==> src/rtl/bnn_popcount_accum_if.sv <==
// Handshake bundle between the popcount stage, the neuron accumulator
// and the next layer.
interface bnn_popcount_accum_if #(
    parameter int CWIDTH = 4,
    parameter int AWIDTH = 8
);
    logic              clr_i;
    logic [CWIDTH-1:0] cnt_i;
    logic              cnt_valid_i;
    logic              cnt_ready_o;
    logic [AWIDTH-1:0] thresh_i;
    logic [AWIDTH-1:0] sum_o;
    logic              act_o;
    logic              out_valid_o;
    logic              out_ready_i;

    modport master (
        output clr_i,
        output cnt_i,
        output cnt_valid_i,
        output thresh_i,
        output out_ready_i,
        input  cnt_ready_o,
        input  sum_o,
        input  act_o,
        input  out_valid_o
    );

    modport slave (
        input  clr_i,
        input  cnt_i,
        input  cnt_valid_i,
        input  thresh_i,
        input  out_ready_i,
        output cnt_ready_o,
        output sum_o,
        output act_o,
        output out_valid_o
    );
endinterface

==> src/rtl/bnn_popcount_accum.sv <==
// Per-neuron popcount accumulator with threshold activation.
// Define BNN_ACC_SAT_EN to saturate the accumulator instead of wrapping.
module bnn_popcount_accum #(
    parameter int CWIDTH = 4,
    parameter int NCHUNK = 4,
    parameter int AWIDTH = 8
) (
    input logic                  clk,
    input logic                  rst_n,
    bnn_popcount_accum_if.slave  bus
);

    localparam int IDXW = (NCHUNK > 1) ? $clog2(NCHUNK + 1) : 1;

    localparam logic [1:0] S_IDLE  = 2'd0;
    localparam logic [1:0] S_ACCUM = 2'd1;
    localparam logic [1:0] S_DONE  = 2'd2;

    localparam logic [IDXW-1:0] LAST_IDX = IDXW'(NCHUNK - 1);

    logic [1:0]        state;
    logic [AWIDTH-1:0] acc;
    logic [AWIDTH-1:0] thr;
    logic [IDXW-1:0]   idx;
    logic [AWIDTH-1:0] sum_q;
    logic              act_q;
    logic              valid_q;

    logic              beat;
    logic              last;
    logic              finish;
    logic [AWIDTH-1:0] cnt_ext;
    logic [AWIDTH-1:0] acc_add;
    logic [AWIDTH-1:0] fin;
    logic [AWIDTH-1:0] thr_eff;

    assign bus.cnt_ready_o = (state != S_DONE);
    assign bus.sum_o       = sum_q;
    assign bus.act_o       = act_q;
    assign bus.out_valid_o = valid_q;

    assign beat    = bus.cnt_valid_i && bus.cnt_ready_o;
    assign cnt_ext = AWIDTH'(bus.cnt_i);

`ifdef BNN_ACC_SAT_EN
    logic [AWIDTH:0] add_full;
    assign add_full = {1'b0, acc} + {1'b0, cnt_ext};
    assign acc_add  = add_full[AWIDTH] ? '1 : add_full[AWIDTH-1:0];
`else
    assign acc_add  = acc + cnt_ext;
`endif

    // First beat bypasses acc/thr so the result can land in the same edge
    always_comb begin
        fin     = acc_add;
        thr_eff = thr;
        last    = (idx == LAST_IDX);
        if (state == S_IDLE) begin
            fin     = cnt_ext;
            thr_eff = bus.thresh_i;
            last    = (NCHUNK == 1);
        end
    end

    assign finish = beat && last && !bus.clr_i;

    always_ff @(posedge clk or negedge rst_n) begin
        if (!rst_n) begin
            state <= S_IDLE;
            acc   <= '0;
            thr   <= '0;
            idx   <= '0;
        end else if (bus.clr_i) begin
            state <= S_IDLE;
            acc   <= '0;
            idx   <= '0;
        end else begin
            unique case (1'b1)
                (state == S_IDLE): begin
                    if (beat) begin
                        acc   <= cnt_ext;
                        thr   <= bus.thresh_i;
                        idx   <= IDXW'(1);
                        state <= last ? S_DONE : S_ACCUM;
                    end
                end
                (state == S_ACCUM): begin
                    if (beat) begin
                        acc <= acc_add;
                        idx <= idx + IDXW'(1);
                        if (last) state <= S_DONE;
                    end
                end
                (state == S_DONE): begin
                    if (bus.out_ready_i) state <= S_IDLE;
                end
                default: state <= S_IDLE;
            endcase
        end
    end

    always_ff @(posedge clk or negedge rst_n) begin
        if (!rst_n) begin
            sum_q   <= '0;
            act_q   <= 1'b0;
            valid_q <= 1'b0;
        end else if (bus.clr_i) begin
            valid_q <= 1'b0;
        end else if (finish) begin
            sum_q   <= fin;
            act_q   <= (fin >= thr_eff);
            valid_q <= 1'b1;
        end else if (valid_q && bus.out_ready_i) begin
            valid_q <= 1'b0;
        end
    end

endmodule

==> src/flat_wrapper.sv <==
// flat-port wrapper written by rule: the top's interface ports become plain ports
module bnn_popcount_accum_flat 
#(
    parameter int CWIDTH = 4,
    parameter int NCHUNK = 4,
    parameter int AWIDTH = 8
)
  (clk, rst_n, bus_clr_i, bus_cnt_i, bus_cnt_valid_i, bus_thresh_i, bus_out_ready_i, bus_cnt_ready_o, bus_sum_o, bus_act_o, bus_out_valid_o);
  bnn_popcount_accum_if #(.CWIDTH(CWIDTH), .AWIDTH(AWIDTH)) bus_i ();
  input logic clk;
  input logic rst_n;
  input wire logic [$bits(bus_i.clr_i)-1:0] bus_clr_i;
  input wire logic [$bits(bus_i.cnt_i)-1:0] bus_cnt_i;
  input wire logic [$bits(bus_i.cnt_valid_i)-1:0] bus_cnt_valid_i;
  input wire logic [$bits(bus_i.thresh_i)-1:0] bus_thresh_i;
  input wire logic [$bits(bus_i.out_ready_i)-1:0] bus_out_ready_i;
  output wire logic [$bits(bus_i.cnt_ready_o)-1:0] bus_cnt_ready_o;
  output wire logic [$bits(bus_i.sum_o)-1:0] bus_sum_o;
  output wire logic [$bits(bus_i.act_o)-1:0] bus_act_o;
  output wire logic [$bits(bus_i.out_valid_o)-1:0] bus_out_valid_o;
  assign bus_i.clr_i = bus_clr_i;
  assign bus_i.cnt_i = bus_cnt_i;
  assign bus_i.cnt_valid_i = bus_cnt_valid_i;
  assign bus_i.thresh_i = bus_thresh_i;
  assign bus_i.out_ready_i = bus_out_ready_i;
  assign bus_cnt_ready_o = bus_i.cnt_ready_o;
  assign bus_sum_o = bus_i.sum_o;
  assign bus_act_o = bus_i.act_o;
  assign bus_out_valid_o = bus_i.out_valid_o;
  bnn_popcount_accum #(.CWIDTH(CWIDTH), .NCHUNK(NCHUNK), .AWIDTH(AWIDTH)) u_core (.clk(clk), .rst_n(rst_n), .bus(bus_i));
endmodule
==> config.mk <==
export PLATFORM = asap7
export DESIGN_NAME = bnn_popcount_accum_flat
export DESIGN_NICKNAME = d
export VERILOG_FILES = /design/src/rtl/bnn_popcount_accum_if.sv /design/src/rtl/bnn_popcount_accum.sv /design/src/flat_wrapper.sv
export SDC_FILE = /design/constraint.sdc
export NUM_CORES = 1
export LEC_CHECK = 0
export BUFFER_PORTS_ARGS = -buffer_cell BUFx2_ASAP7_75t_R
export CAP_MARGIN = 40
export CORE_ASPECT_RATIO = 2
export CORE_MARGIN = 2.5
export CORE_UTILIZATION = 45
export CORNER = WC
export CTS_CLUSTER_DIAMETER = 40
export CTS_CLUSTER_SIZE = 14
export DETAILED_ROUTE_END_ITERATION = 8
export PLACE_DENSITY = 0.71
export SETUP_SLACK_MARGIN = 15.0
export SYNTH_ARGS = -nofsm -noshare
export SYNTH_HDL_FRONTEND = slang
export SYNTH_SLANG_ARGS = --single-unit
export TNS_END_PERCENT = 100
==> constraint.sdc <==
# times in ps, capacitances in fF
create_clock -name clk -period 670 [get_ports clk]
set_input_delay 100.5 -clock clk [delete_from_list [all_inputs] [get_ports clk]]
set_output_delay 100.5 -clock clk [all_outputs]
set_load 2 [all_outputs]
# Yosys cells after proc, flatten, opt, wreduce, memory -nomap -nowiden
# Index checks and enable logic that the tools add are counted.
dict set report totals {
  out_inout_bits 11
  ff_bits 31
  input_bits 17
}
dict set report classes {
  add_sub_neg 2
  n_eq_ne 8
  n_mux 21
  bitwise_logic 1
  n_reduce_logical 12
  order_cmp 1
}
# operator count
set ops {}
lappend ops {{8-bit two-way mux} 5}
lappend ops {{8-bit case mux with 2 select lines} 1}
lappend ops {{2-bit two-way mux} 6}
lappend ops {{3-bit two-way mux} 3}
lappend ops {{3-bit by 2-bit inequality test with 1-bit output (second input constant)} 3}
lappend ops {{8-bit by 4-bit adder with 8-bit output} 1}
lappend ops {{8-bit greater-or-equal comparator} 1}
lappend ops {{2-bit case mux with 3 select lines} 1}
lappend ops {{3-bit case mux with 2 select lines} 1}
lappend ops {{3-bit AND reduction} 2}
lappend ops {{3-bit nonzero test} 2}
lappend ops {{1-bit logical AND} 4}
lappend ops {{1-bit two-way mux} 4}
lappend ops {{4-bit AND reduction} 1}
lappend ops {{3-bit by 1-bit adder with 3-bit output (second input constant)} 1}
lappend ops {{3-bit by 2-bit == test with 1-bit output (second input constant)} 1}
lappend ops {{3-bit inequality test (second input constant)} 1}
lappend ops {{2-bit by 1-bit == test with 1-bit output (second input constant)} 1}
lappend ops {{2-bit == test (second input constant)} 1}
lappend ops {{2-bit logical NOT} 1}
lappend ops {{2-bit inequality test (second input constant)} 1}
lappend ops {{2-bit AND reduction} 1}
lappend ops {{1-bit logical NOT} 1}
lappend ops {{1-bit inverter} 1}

# Longest topological paths before layout
# Gate-level depths: netlist of run 1.
dict set report depth {
  ltp_word 6
  mapped_depth 11
}

# Least setup slack after synthesis of run 1
# OpenSTA, ideal clock, no wires.
dict set report synth_path {
  path_kind {register to register}
  startpoint {reg u_core.acc[0]}
  endpoint {reg u_core.act_q (netlist: u_core.bus.act_o)}
  setup_ps 34.0
  t_arrival_ps 547.0
  setup_slack_ps 89.0
  t_required_ps 636.0
  path_buffers 0
  stages_incl_launch_ff 12
  cell_sequence {DFFASRHQNx1 > INVx1 > AND2x2 > FAx1 > INVx1 > MAJx2 > MAJx2 > XNOR2x1 > XOR2x2 > AND3x1 > OA21x2 > OA21x2}
}
dict set report synth_between {
  elab_chain_cells 3
}
# item line
set synth_lines {}
lappend synth_lines {{start: declaration} bnn_popcount_accum.sv:22} ;# logic [AWIDTH-1:0] acc;
lappend synth_lines {{start signal: assignment} bnn_popcount_accum.sv:81} ;# acc <= cnt_ext;
lappend synth_lines {{8-bit by 4-bit adder with 8-bit output} bnn_popcount_accum.sv:50} ;# assign acc_add = acc + cnt_ext;
lappend synth_lines {{8-bit two-way mux} bnn_popcount_accum.sv:58} ;# if (state == S_IDLE) begin
lappend synth_lines {{8-bit greater-or-equal comparator} bnn_popcount_accum.sv:111} ;# act_q <= (fin >= thr_eff);
lappend synth_lines {{end signal: assignment} bnn_popcount_accum.sv:111}
lappend synth_lines {{end: declaration} bnn_popcount_accum.sv:26} ;# logic act_q;
# Every way passes these cells.
# A chain may end at the register's enable or synchronous reset.

# Worst setup path in the final report of run 1
dict set report layout_path {
  startpoint {reg u_core.acc[1]}
  endpoint {reg u_core.act_q (netlist: u_core.bus.act_o)}
}
# The elaborated chain is that of the path after synthesis.

==> results of run 1 <==
[power breakdown]
| group | internal (mW) | switching (mW) |
|---|---|---|
| Sequential | 0.0346 | 0.00396 |
| Clock | 0.0193 | 0.0141 |
| Combinational | 0.0150 | 0.0151 |
[cells in the mapped netlist, types with 2 or more instances]
cell | number | share of area, %
BUFx3 | 3 | 0.84
OR2x2 | 6 | 1.7
AOI22x1 | 4 | 1.9
BUFx6f | 3 | 1.4
OR3x1 | 9 | 2.5
DFFASRHQNx1 | 31 | 38
AO211x2 | 3 | 2.2
MAJx2 | 6 | 2.5
AND3x1 | 9 | 2.5
OA21x2 | 10 | 3.3
NOR2x1 | 19 | 5.3
AO21x1 | 31 | 8.7
XNOR2x2 | 4 | 2.1
AOI21x1 | 3 | 1.1
OA22x2 | 2 | 0.94
XOR2x2 | 5 | 2.6
OAI22x1 | 6 | 2.8
AND2x2 | 8 | 2.2
INVx4 | 2 | 0.56
NAND2x1 | 6 | 1.7
AO22x1 | 2 | 0.84
OAI21x1 | 4 | 1.5
OR4x1 | 2 | 0.66
BUFx2 | 5 | 1.2
INVx1 | 30 | 4.2
AND4x1 | 2 | 0.66
OA211x2 | 3 | 1.1
[cell families after synthesis]
| kind of cell | Yosys count |
|---|---|
| xor gates and xnor gates | 10 |
| AOI/OAI and AO/OA | 71 |
| DFF | 31 |
| adders and majority gates | 7 |
| and+or+nand+nor | 64 |
| buffers and inverters | 45 |
| other | 1 |
[state kept, by name, summed over array words and instances (netlist names)]
register and cells:
u_core.state 2, u_core.idx 3, u_core.bus.sum_o 8, u_core.bus.act_o 1, u_core.thr 8, u_core.bus.out_valid_o 1
u_core.acc 8
[metrics by stage]
stage / hold slack (ps) / instance area, sq um / power (mW) / cells / util (%)
floorplan: 72.3 / 32.5 / 0.0650 / 259 / -
global placement: 87.7 / 35.7 / 0.0696 / 360 / 54.0
detailed placement: 86.6 / 35.7 / 0.0698 / 360 / 54.0
CTS: 48.6 / 36.6 / 0.103 / 367 / 55.3
global route: 48.7 / 36.6 / 0.106 / 367 / 55.3
finish: 51.0 / 36.6 / 0.102 / 367 / 55.3
[worst max-delay path: stages (launching register included)]
cell,delay (ps)
DFFASRHQNx1,106
INVx1,40
FAx1,63
INVx1,41
MAJx2,59
MAJx2,47
XNOR2x1,41
XOR2x2,57
AND3x1,35
OA21x2,31
OA21x2,29
[path summary, 6_finish.rpt]
path	startpoint	to	slack (ps)	cells after the start
worst max-delay path	u_core.acc[1]	u_core.bus.act_o	91	10
min in group asynchronous	rst_n	u_core.thr[3]	57	1
worst min-delay path	bus_out_ready_i	u_core.bus.out_valid_o	51	3
worst min register to register	u_core.idx[1]	u_core.idx[1]	85	1
max in group asynchronous	rst_n	u_core.thr[6]	562	1
worst max register to register	u_core.acc[1]	u_core.bus.act_o	91	10
[per-layer routing]
| layer | part of all wire, % | global-route usage (%) | wire length (um) | up-vias |
|---|---|---|---|---|
| M4 | 6.5 | 1.68 | 40 | 20 |
| M5 | 4.4 | 1.93 | 27 | 0 |
| M3 | 57 | 9.86 | 348 | 74 |
| M1 | - | - | - | 841 |
| M2 | 32 | 6.91 | 197 | 1203 |
| M7 | 0 | 0 | 0 | - |
| M6 | 0 | 0 | 0 | 0 |
[layout make-up]
type	count	area (sq um)
Multi-Input combinational cell	152	16.5
Fill cell	383	29.6
Tap cell	84	2.45
Tie cell	31	1.36
Clock buffer	7	0.889
Sequential cell	31	11.8
Timing Repair Buffer	29	2.11
Inverter	33	1.55
==> flow_summary_export.csv, run 1 <==
group,metric,value,unit
flow_run,drv_cap,0,
die,die_h,16.8,um
synthesis,syn_area,31.1,sq um
status,status,"complete, no violations",
route,avgRoutedWirePerCell,1.67,um
sta,drv_slew,0,
final_layout,layout-drive-gt1-share,31.1,%
synthesis,synth_flop_cell,"DFFASRHQNx1",
synthesis,synth_fa_ha_area_share,3.18,%
sta,fin_crit_sh,86.5,%
critical_path,end_kind,"flip-flop",
sta,worst_pin_slew,225,ps
synthesis,synth_cells,229,
final_layout,fin_nets,301,
cts,root_buffer,"BUFx4",
route,drt-total-wl,613,um
cts,cts_resized,0,
cts,clk_latency,78,ps
critical_path,cp.required,720,ps
sta,fin_crit,579,ps
sta,slew_headroom,29.6,%
final_layout,layout_common_cells,"31 x AO21x1, 31 x DFFASRHQNx1, 31 x TIEHIx1",
critical_path,arrival,630,ps
route,firstDrtPassIters,2,
global_route,grt_pass1_wl,995,um
sta,fin_skew,5.04,ps
sta,rsz0062_at_grt,"false",
route,drcViolationCount,0,
die,die_w,10.9,um
pwr,max-vdd-ir-drop,1.92,mV
sta,finalHoldViolations,0,
die,ios,28,
final_layout,areaGrowthSynthToFinish,17.5,%
cts,hold_buffers,0,
die,num_rows,42,
synthesis,synth_warnings,1,
route,initialDrtViolationCount,35,
cts,cts_buffer_depth,2,
critical_path,start_kind,"flip-flop",
synthesis,syn_area_per_cell,0.136,sq um
cts,cts_buffers,5,
placed_design,place_ws,69.0,ps
cts,cts.sinks,31,
global_route,grt-ovfl-total,0,
route,postRouteAntennaNets,0,
sta,clock.fmax,1.73,GHz
die,coreArea,66.1,sq um
cts,cts-htree-levels,2,
route,avgViaCountPerCell,5.83,
sta,fin_tns_setup,0,ps
worst_hold_path,hp-class,"input port to flip-flop",
sta,setup_viol,0,
synthesis,synth_compound_area_share,25.7,%
critical_path,path_class,"flip-flop to flip-flop",
global_route,track_usage,4.23,%
placed_design,routabilityCongestion,0.509,
synthesis,synthDistinctLibCells,38,
synthesis,yosysSeqAreaShare,37.7,%
placed_design,portBuffers,27,
pwr,p_per_area,2800,nW/um^2
cts,postCtsSetupBuffers,0,
pwr,p_leak,343,nW
synthesis,synth_xor_area_share,5.20,%
cts,clk_pin_slew,30,ps
die,fp.dieArea,182,sq um
placed_design,hpwl,484,um
global_route,grt_pass1_vias,2077,
synthesis,yosys.area_share.simple,18.8,%
final_layout,antennaDiodeCount,0,
route,vias,2138,
synthesis,synth_comb_area_leader,"compound AO/OA/AOI/OAI gates",
cts,cts_tree,"done",
sta,worst_slack,90.6,ps
critical_path,critPathMaxFanout,4,
synthesis,async_flop_share,100,%
synthesis,ys_ff_latch,31,
die,start_util,47.1,%
global_route,grt_max_degree,32,
(Power assumes the default switching activity.)
==> run 2: changes to the inputs <==
==> constraint.sdc (replaced) <==
# times in ps, capacitances in fF
create_clock -name clk -period 670 [get_ports clk]
set_input_delay 201 -clock clk [delete_from_list [all_inputs] [get_ports clk]]
set_output_delay 201 -clock clk [all_outputs]
set_load 2 [all_outputs]
==> run 2 against run 1 <==
  * Routed wire length rose by 1.1%
  * Die area unchanged
  * Clock skew down 1.0 ps
  * Utilization rose by 0.29 points
  * Hold slack improved by 36 ps
  * Non-clock buffer count is 3 higher
  * Fmax up 0.53%
  * Global-route usage hardly changed
  * Register-to-register slack improved by 21 ps
  * Sequential share of layout area shrank 0.17 points
  * Clock-buffer cell count is 1 higher
  * Clock power fell by 4%
  * Critical path type is now input port to flip-flop
  * Critical endpoint unchanged
  * Largest power group unchanged
==> flow_summary_export.csv, run 2 (synthesized netlist as in run 1, its figures left out) <==
group,metric,value,unit
pwr,p_clk_share,31.5,%
cts,cts_buffer_depth,2,
placed_design,placed_area,35.9,sq um
die,num_rows,42,
final_layout,fin_nets,304,
route,drt-total-wl,620,um
final_layout,antennaDiodeCount,0,
cts,root_buffer,"BUFx4",
critical_path,critPathMaxFanout,3,
route,initialDrtViolationCount,24,
sta,fin_crit,576,ps
die,coreArea,66.1,sq um
cts,clk_pin_slew,30,ps
die,start_util,47.1,%
die,die_w,10.9,um
final_layout,layout-drive-gt1-share,32.1,%
placed_design,hpwl,497,um
route,vias,2154,
sta,clock.fmax,1.73,GHz
cts,cts.sinks,31,
final_layout,layout_common_cells,"34 x BUFx2, 31 x AO21x1, 31 x DFFASRHQNx1, 31 x TIEHIx1, 30 x INVx1",
pwr,p_per_area,2760,nW/um^2
die,fp.dieArea,182,sq um
critical_path,arrival,625,ps
pwr,sw_frac_of_total,33.2,%
flow_run,drv_cap,0,
route,dr_wl_m3,357,um
placed_design,portBuffers,27,
critical_path,start_kind,"input port",
route,firstDrtPassIters,4,
sta,worst_pin_slew,228,ps
global_route,grt_pass1_vias,2145,
cts,cts_buffers,5,
sta,finalHoldViolations,0,
cts,hold_buffers,0,
cts,cts-htree-levels,2,
global_route,track_usage,4.23,%
sta,setup_viol,0,
critical_path,slowest_delay,58,ps
final_layout,fin_util,55.6,%
critical_path,crit_slowest_cell,"MAJx2",
die,ios,28,
final_layout,final_common_cell,"BUFx2",
sta,slew_headroom,28.8,%
die,die_h,16.8,um
sta,fin_crit_sh,86.0,%
pwr,max-vdd-ir-drop,2.33,mV
route,wl_m2,198,um
pwr,internal-power,67.5,uW
sta,hold_ws,87.0,ps
pwr,p_leak,346,nW
route,wl_m4,41,um
placed_design,routabilityCongestion,0.495,
sta,rsz0062_at_grt,"false",
sta,fin_tns_setup,0,ps
final_layout,nFillCells,369,
cts,cts_resized,0,
cts,postCtsSetupBuffers,0,
route,avgViaCountPerCell,5.81,
critical_path,cp.required,719,ps
final_layout,areaGrowthSynthToFinish,18.1,%
route,avgRoutedWirePerCell,1.67,um
cts,clk_latency,78,ps
pwr,power_frac_comb,30.3,%
critical_path,end_kind,"flip-flop",
global_route,grt_max_degree,32,
status,status,"complete, no violations",
sta,fin_skew,4.03,ps
pwr,switchingPower,33.7,uW
global_route,grt_pass1_wl,1.02,mm
worst_hold_path,hp-class,"flip-flop to flip-flop",
route,drcViolationCount,0,
critical_path,path_class,"input port to flip-flop",
global_route,grt-ovfl-total,0,
final_layout,stdcell_area,36.8,sq um
pwr,seq_power_share,38.1,%
cts,cts_tree,"done",
sta,drv_slew,0,
route,postRouteAntennaNets,0,
critical_path,crit_chain,"BUFx2, AND2x2, FAx1, INVx1, MAJx2, MAJx2, XNOR2x1, XOR2x2, AND3x1, OA21x2, OA21x2",
==> run 2: layer usage <==
layer,GRT usage (%),vias to the layer above,share of wire (%)
M7,0,-,0
M1,-,847,-
M4,1.79,19,6.6
M2,7.09,1213,32
M6,0,0,0
M5,1.49,0,3.5
M3,9.93,75,58
==> run 2: critical path: cells and delay by family <==
family          cells  cell delay (ps)
fa+ha+maj           3              142
xor+xnor            2               92
simple gates        2               67
compound gates      2               61
buf+inv             2               61
==> run 2: final cells by class <==
type                       instances  area (sq um)  share of cell area, %
multi-input combinational        152          16.5                   44.8
sequential                        31          11.8                   32.0
tap                               84          2.45                   6.66
timing repair buffer              32          2.33                   6.34
inverter                          33          1.55                   4.20
tie                               31          1.36                   3.69
clock buffer                       8         0.860                   2.34
==> run 2: path summary, 6_finish.rpt <==
path	from	endpoint	slack, ps	cells past startpoint
max in group asynchronous	rst_n	u_core.acc[3]	459	1
worst min register to register	u_core.idx[1]	u_core.idx[1]	87	1
worst max-delay path	bus_cnt_i[0]	u_core.bus.act_o	94	11
worst max register to register	u_core.acc[1]	u_core.bus.act_o	111	10
min in group asynchronous	rst_n	u_core.thr[4]	160	1
worst min-delay path	u_core.idx[1]	u_core.idx[1]	87	1
==> run 2: per-stage QoR <==
step | power [mW] | instances | setup WS [ps]
detailed placement | 0.0703 | 363 | 9.68
global route | 0.106 | 371 | 81.2
finish | 0.102 | 371 | 93.6
global placement | 0.0700 | 363 | 13.5
floorplan | 0.0650 | 259 | 32.0
CTS | 0.102 | 371 | 92.9
==> run 2: power by group through the flow <==
stage	clock network, mW	registers [mW]	logic (mW)
2_1_floorplan	0	0.0384	0.0266
3_3_place_gp	0	0.0394	0.0306
3_5_place_dp	0	0.0395	0.0308
4_1_cts	0.0323	0.0388	0.0309
5_1_grt	0.0339	0.0390	0.0326
6_report	0.0320	0.0387	0.0308
==> run 3: changes to the inputs <==
--- a/config.mk
+++ b/config.mk
@@ -8,7 +8,7 @@
 export BUFFER_PORTS_ARGS = -buffer_cell BUFx2_ASAP7_75t_R
 export CAP_MARGIN = 40
 export CORE_ASPECT_RATIO = 2
-export CORE_MARGIN = 2.5
+export CORE_MARGIN = 2
 export CORE_UTILIZATION = 45
 export CORNER = WC
 export CTS_CLUSTER_DIAMETER = 40
==> constraint.sdc (replaced) <==
# times in ps, capacitances in fF
create_clock -name clk -period 620 [get_ports clk]
set_input_delay 186 -clock clk [delete_from_list [all_inputs] [get_ports clk]]
set_output_delay 186 -clock clk [all_outputs]
set_load 2 [all_outputs]
==> run 3 against run 2 <==
  * First-iteration DRC count is 71% higher
  * Cell count increased by 2.2%
  * Clock-buffer cell count shrank 1
  * Non-clock buffer count up 8
  * Power increased by 12%
  * Cell area up 2.0%
  * Combinational power is 10% higher
  * Utilization is 1.7 points higher
  * Routed wire length shrank 3.4%
  * Sequential power grew 8.0%
==> flow_summary_export.csv, run 3 (synthesized netlist as in run 1, its figures left out) <==
group,metric,value,unit
pwr,p_leak,362,nW
global_route,grt_pass1_vias,2153,
global_route,track_usage,4.89,%
cts,cts_buffer_depth,2,
final_layout,areaGrowthSynthToFinish,20.5,%
global_route,grt_pass1_wl,989,um
status,status,"complete, no violations",
final_layout,layout_common_cells,"40 x BUFx2, 31 x AO21x1, 31 x DFFASRHQNx1, 31 x TIEHIx1, 30 x INVx1",
die,start_util,47.5,%
global_route,grt-ovfl-total,0,
cts,clk_latency,79,ps
pwr,max-vdd-ir-drop,2.59,mV
cts,clk_pin_slew,31,ps
cts,hold_buffers,0,
placed_design,hpwl,481,um
cts,cts-htree-levels,2,
cts,cts.sinks,31,
critical_path,path_class,"flip-flop to flip-flop",
critical_path,crit_slowest_cell,"DFFASRHQNx1",
final_layout,layout-drive-gt1-share,33.9,%
route,initialDrtViolationCount,41,
flow_run,drv_cap,0,
global_route,use_m3,11.5,%
critical_path,r2r_cells,10,
pwr,p_per_area,3030,nW/um^2
sta,fin_tns_setup,0,ps
cts,postCtsSetupBuffers,0,
final_layout,fin_nets,312,
worst_hold_path,hold_path_depth,1,
critical_path,end_kind,"flip-flop",
critical_path,crit_chain,"INVx1, FAx1, BUFx2, AO21x1, AO21x2, XOR2x2, XOR2x2, AND3x1, OA21x2, OA21x2",
route,firstDrtPassIters,2,
route,postRouteAntennaNets,0,
die,fp.dieArea,156,sq um
global_route,grt_use_m2,8.10,%
global_route,grt_use_m4,1.73,%
placed_design,portBuffers,27,
pwr,p_total,114,uW
route,avgViaCountPerCell,5.68,
sta,slew_headroom,33.0,%
critical_path,cp.required,669,ps
sta,rsz0062_at_grt,"false",
sta,clock.fmax,1.80,GHz
cts,root_buffer,"BUFx4",
sta,drv_slew,0,
critical_path,arrival,606,ps
placed_design,routabilityCongestion,0.489,
die,die_h,15.8,um
die,ios,28,
final_layout,antennaDiodeCount,0,
sta,fin_crit_sh,89.8,%
route,drcViolationCount,0,
die,die_w,9.88,um
cts,cts_resized,0,
worst_hold_path,hp-class,"flip-flop to flip-flop",
global_route,grt_max_degree,32,
sta,setup_viol,0,
critical_path,critPathMaxFanout,4,
route,vias,2152,
sta,fin_crit,557,ps
die,coreArea,65.5,sq um
critical_path,slowest_delay,115,ps
cts,cts_buffers,5,
critical_path,start_kind,"flip-flop",
die,num_rows,42,
sta,fin_skew,5.08,ps
route,avgRoutedWirePerCell,1.58,um
cts,cts_tree,"done",
sta,worst_pin_slew,214,ps
final_layout,final_common_cell,"BUFx2",
global_route,grt.busiest_layer,"M3",
route,drt-total-wl,599,um
sta,finalHoldViolations,0,
final_layout,nFillCells,393,
[run 3: area by class of cell]
class	count	area [sq um]	area share, %
Tie cell	31	1.36	3.61
Timing Repair Buffer	40	2.92	7.77
Clock buffer	7	0.889	2.37
Clock inverter	1	0.0729	0.194
Tap cell	84	2.45	6.53
Multi-Input combinational cell	152	16.5	44.1
Sequential cell	31	11.8	31.3
Inverter	33	1.55	4.12
[run 3: per-stage QoR]
step	area [sq um]	cells	setup slack, ps	hold slack, ps	util (%)
6_report	37.5	379	63.5	87.9	57.3
5_1_grt	37.5	379	48.5	91.9	57.3
4_1_cts	37.5	379	60.7	87.3	57.3
3_5_place_dp	36.6	371	-18.5	87.0	55.8
3_3_place_gp	36.6	371	-11.4	86.0	55.8
2_1_floorplan	32.5	259	7.96	82.7	-
[run 3: report_power, final]
part	switching [mW]	internal [mW]
Sequential	0.00433	0.0374
Clock	0.0164	0.0214
Combinational	0.0167	0.0170
[run 3: routing by layer]
metal / share of wire (%) / vias up / wire [um]
M2: 31 / 1182 / 185
M6: 0 / 0 / 0
M3: 58 / 85 / 345
M1: - / 864 / -
M7: 0 / - / 0
M4: 6.5 / 21 / 39
M5: 4.7 / 0 / 28
[run 3: worst max-delay path: cells and delay by family (launching register included)]
family	cells	cell delay [ps]
compound gates	4	143
simple gates	1	36
fa+ha+maj	1	44
xor+xnor	2	100
buf+inv	2	88
flops	1	115
[run 3: worst paths after layout]
check / from / slack [ps] / endpoint
setup / recovery: u_core.acc[1] / 63 / u_core.bus.act_o
setup reg to reg: u_core.acc[1] / 63 / u_core.bus.act_o
max in group asynchronous: rst_n / 428 / u_core.acc[0]
hold / removal: u_core.idx[1] / 88 / u_core.idx[1]
hold reg to reg: u_core.idx[1] / 88 / u_core.idx[1]
min in group asynchronous: rst_n / 143 / u_core.thr[0]
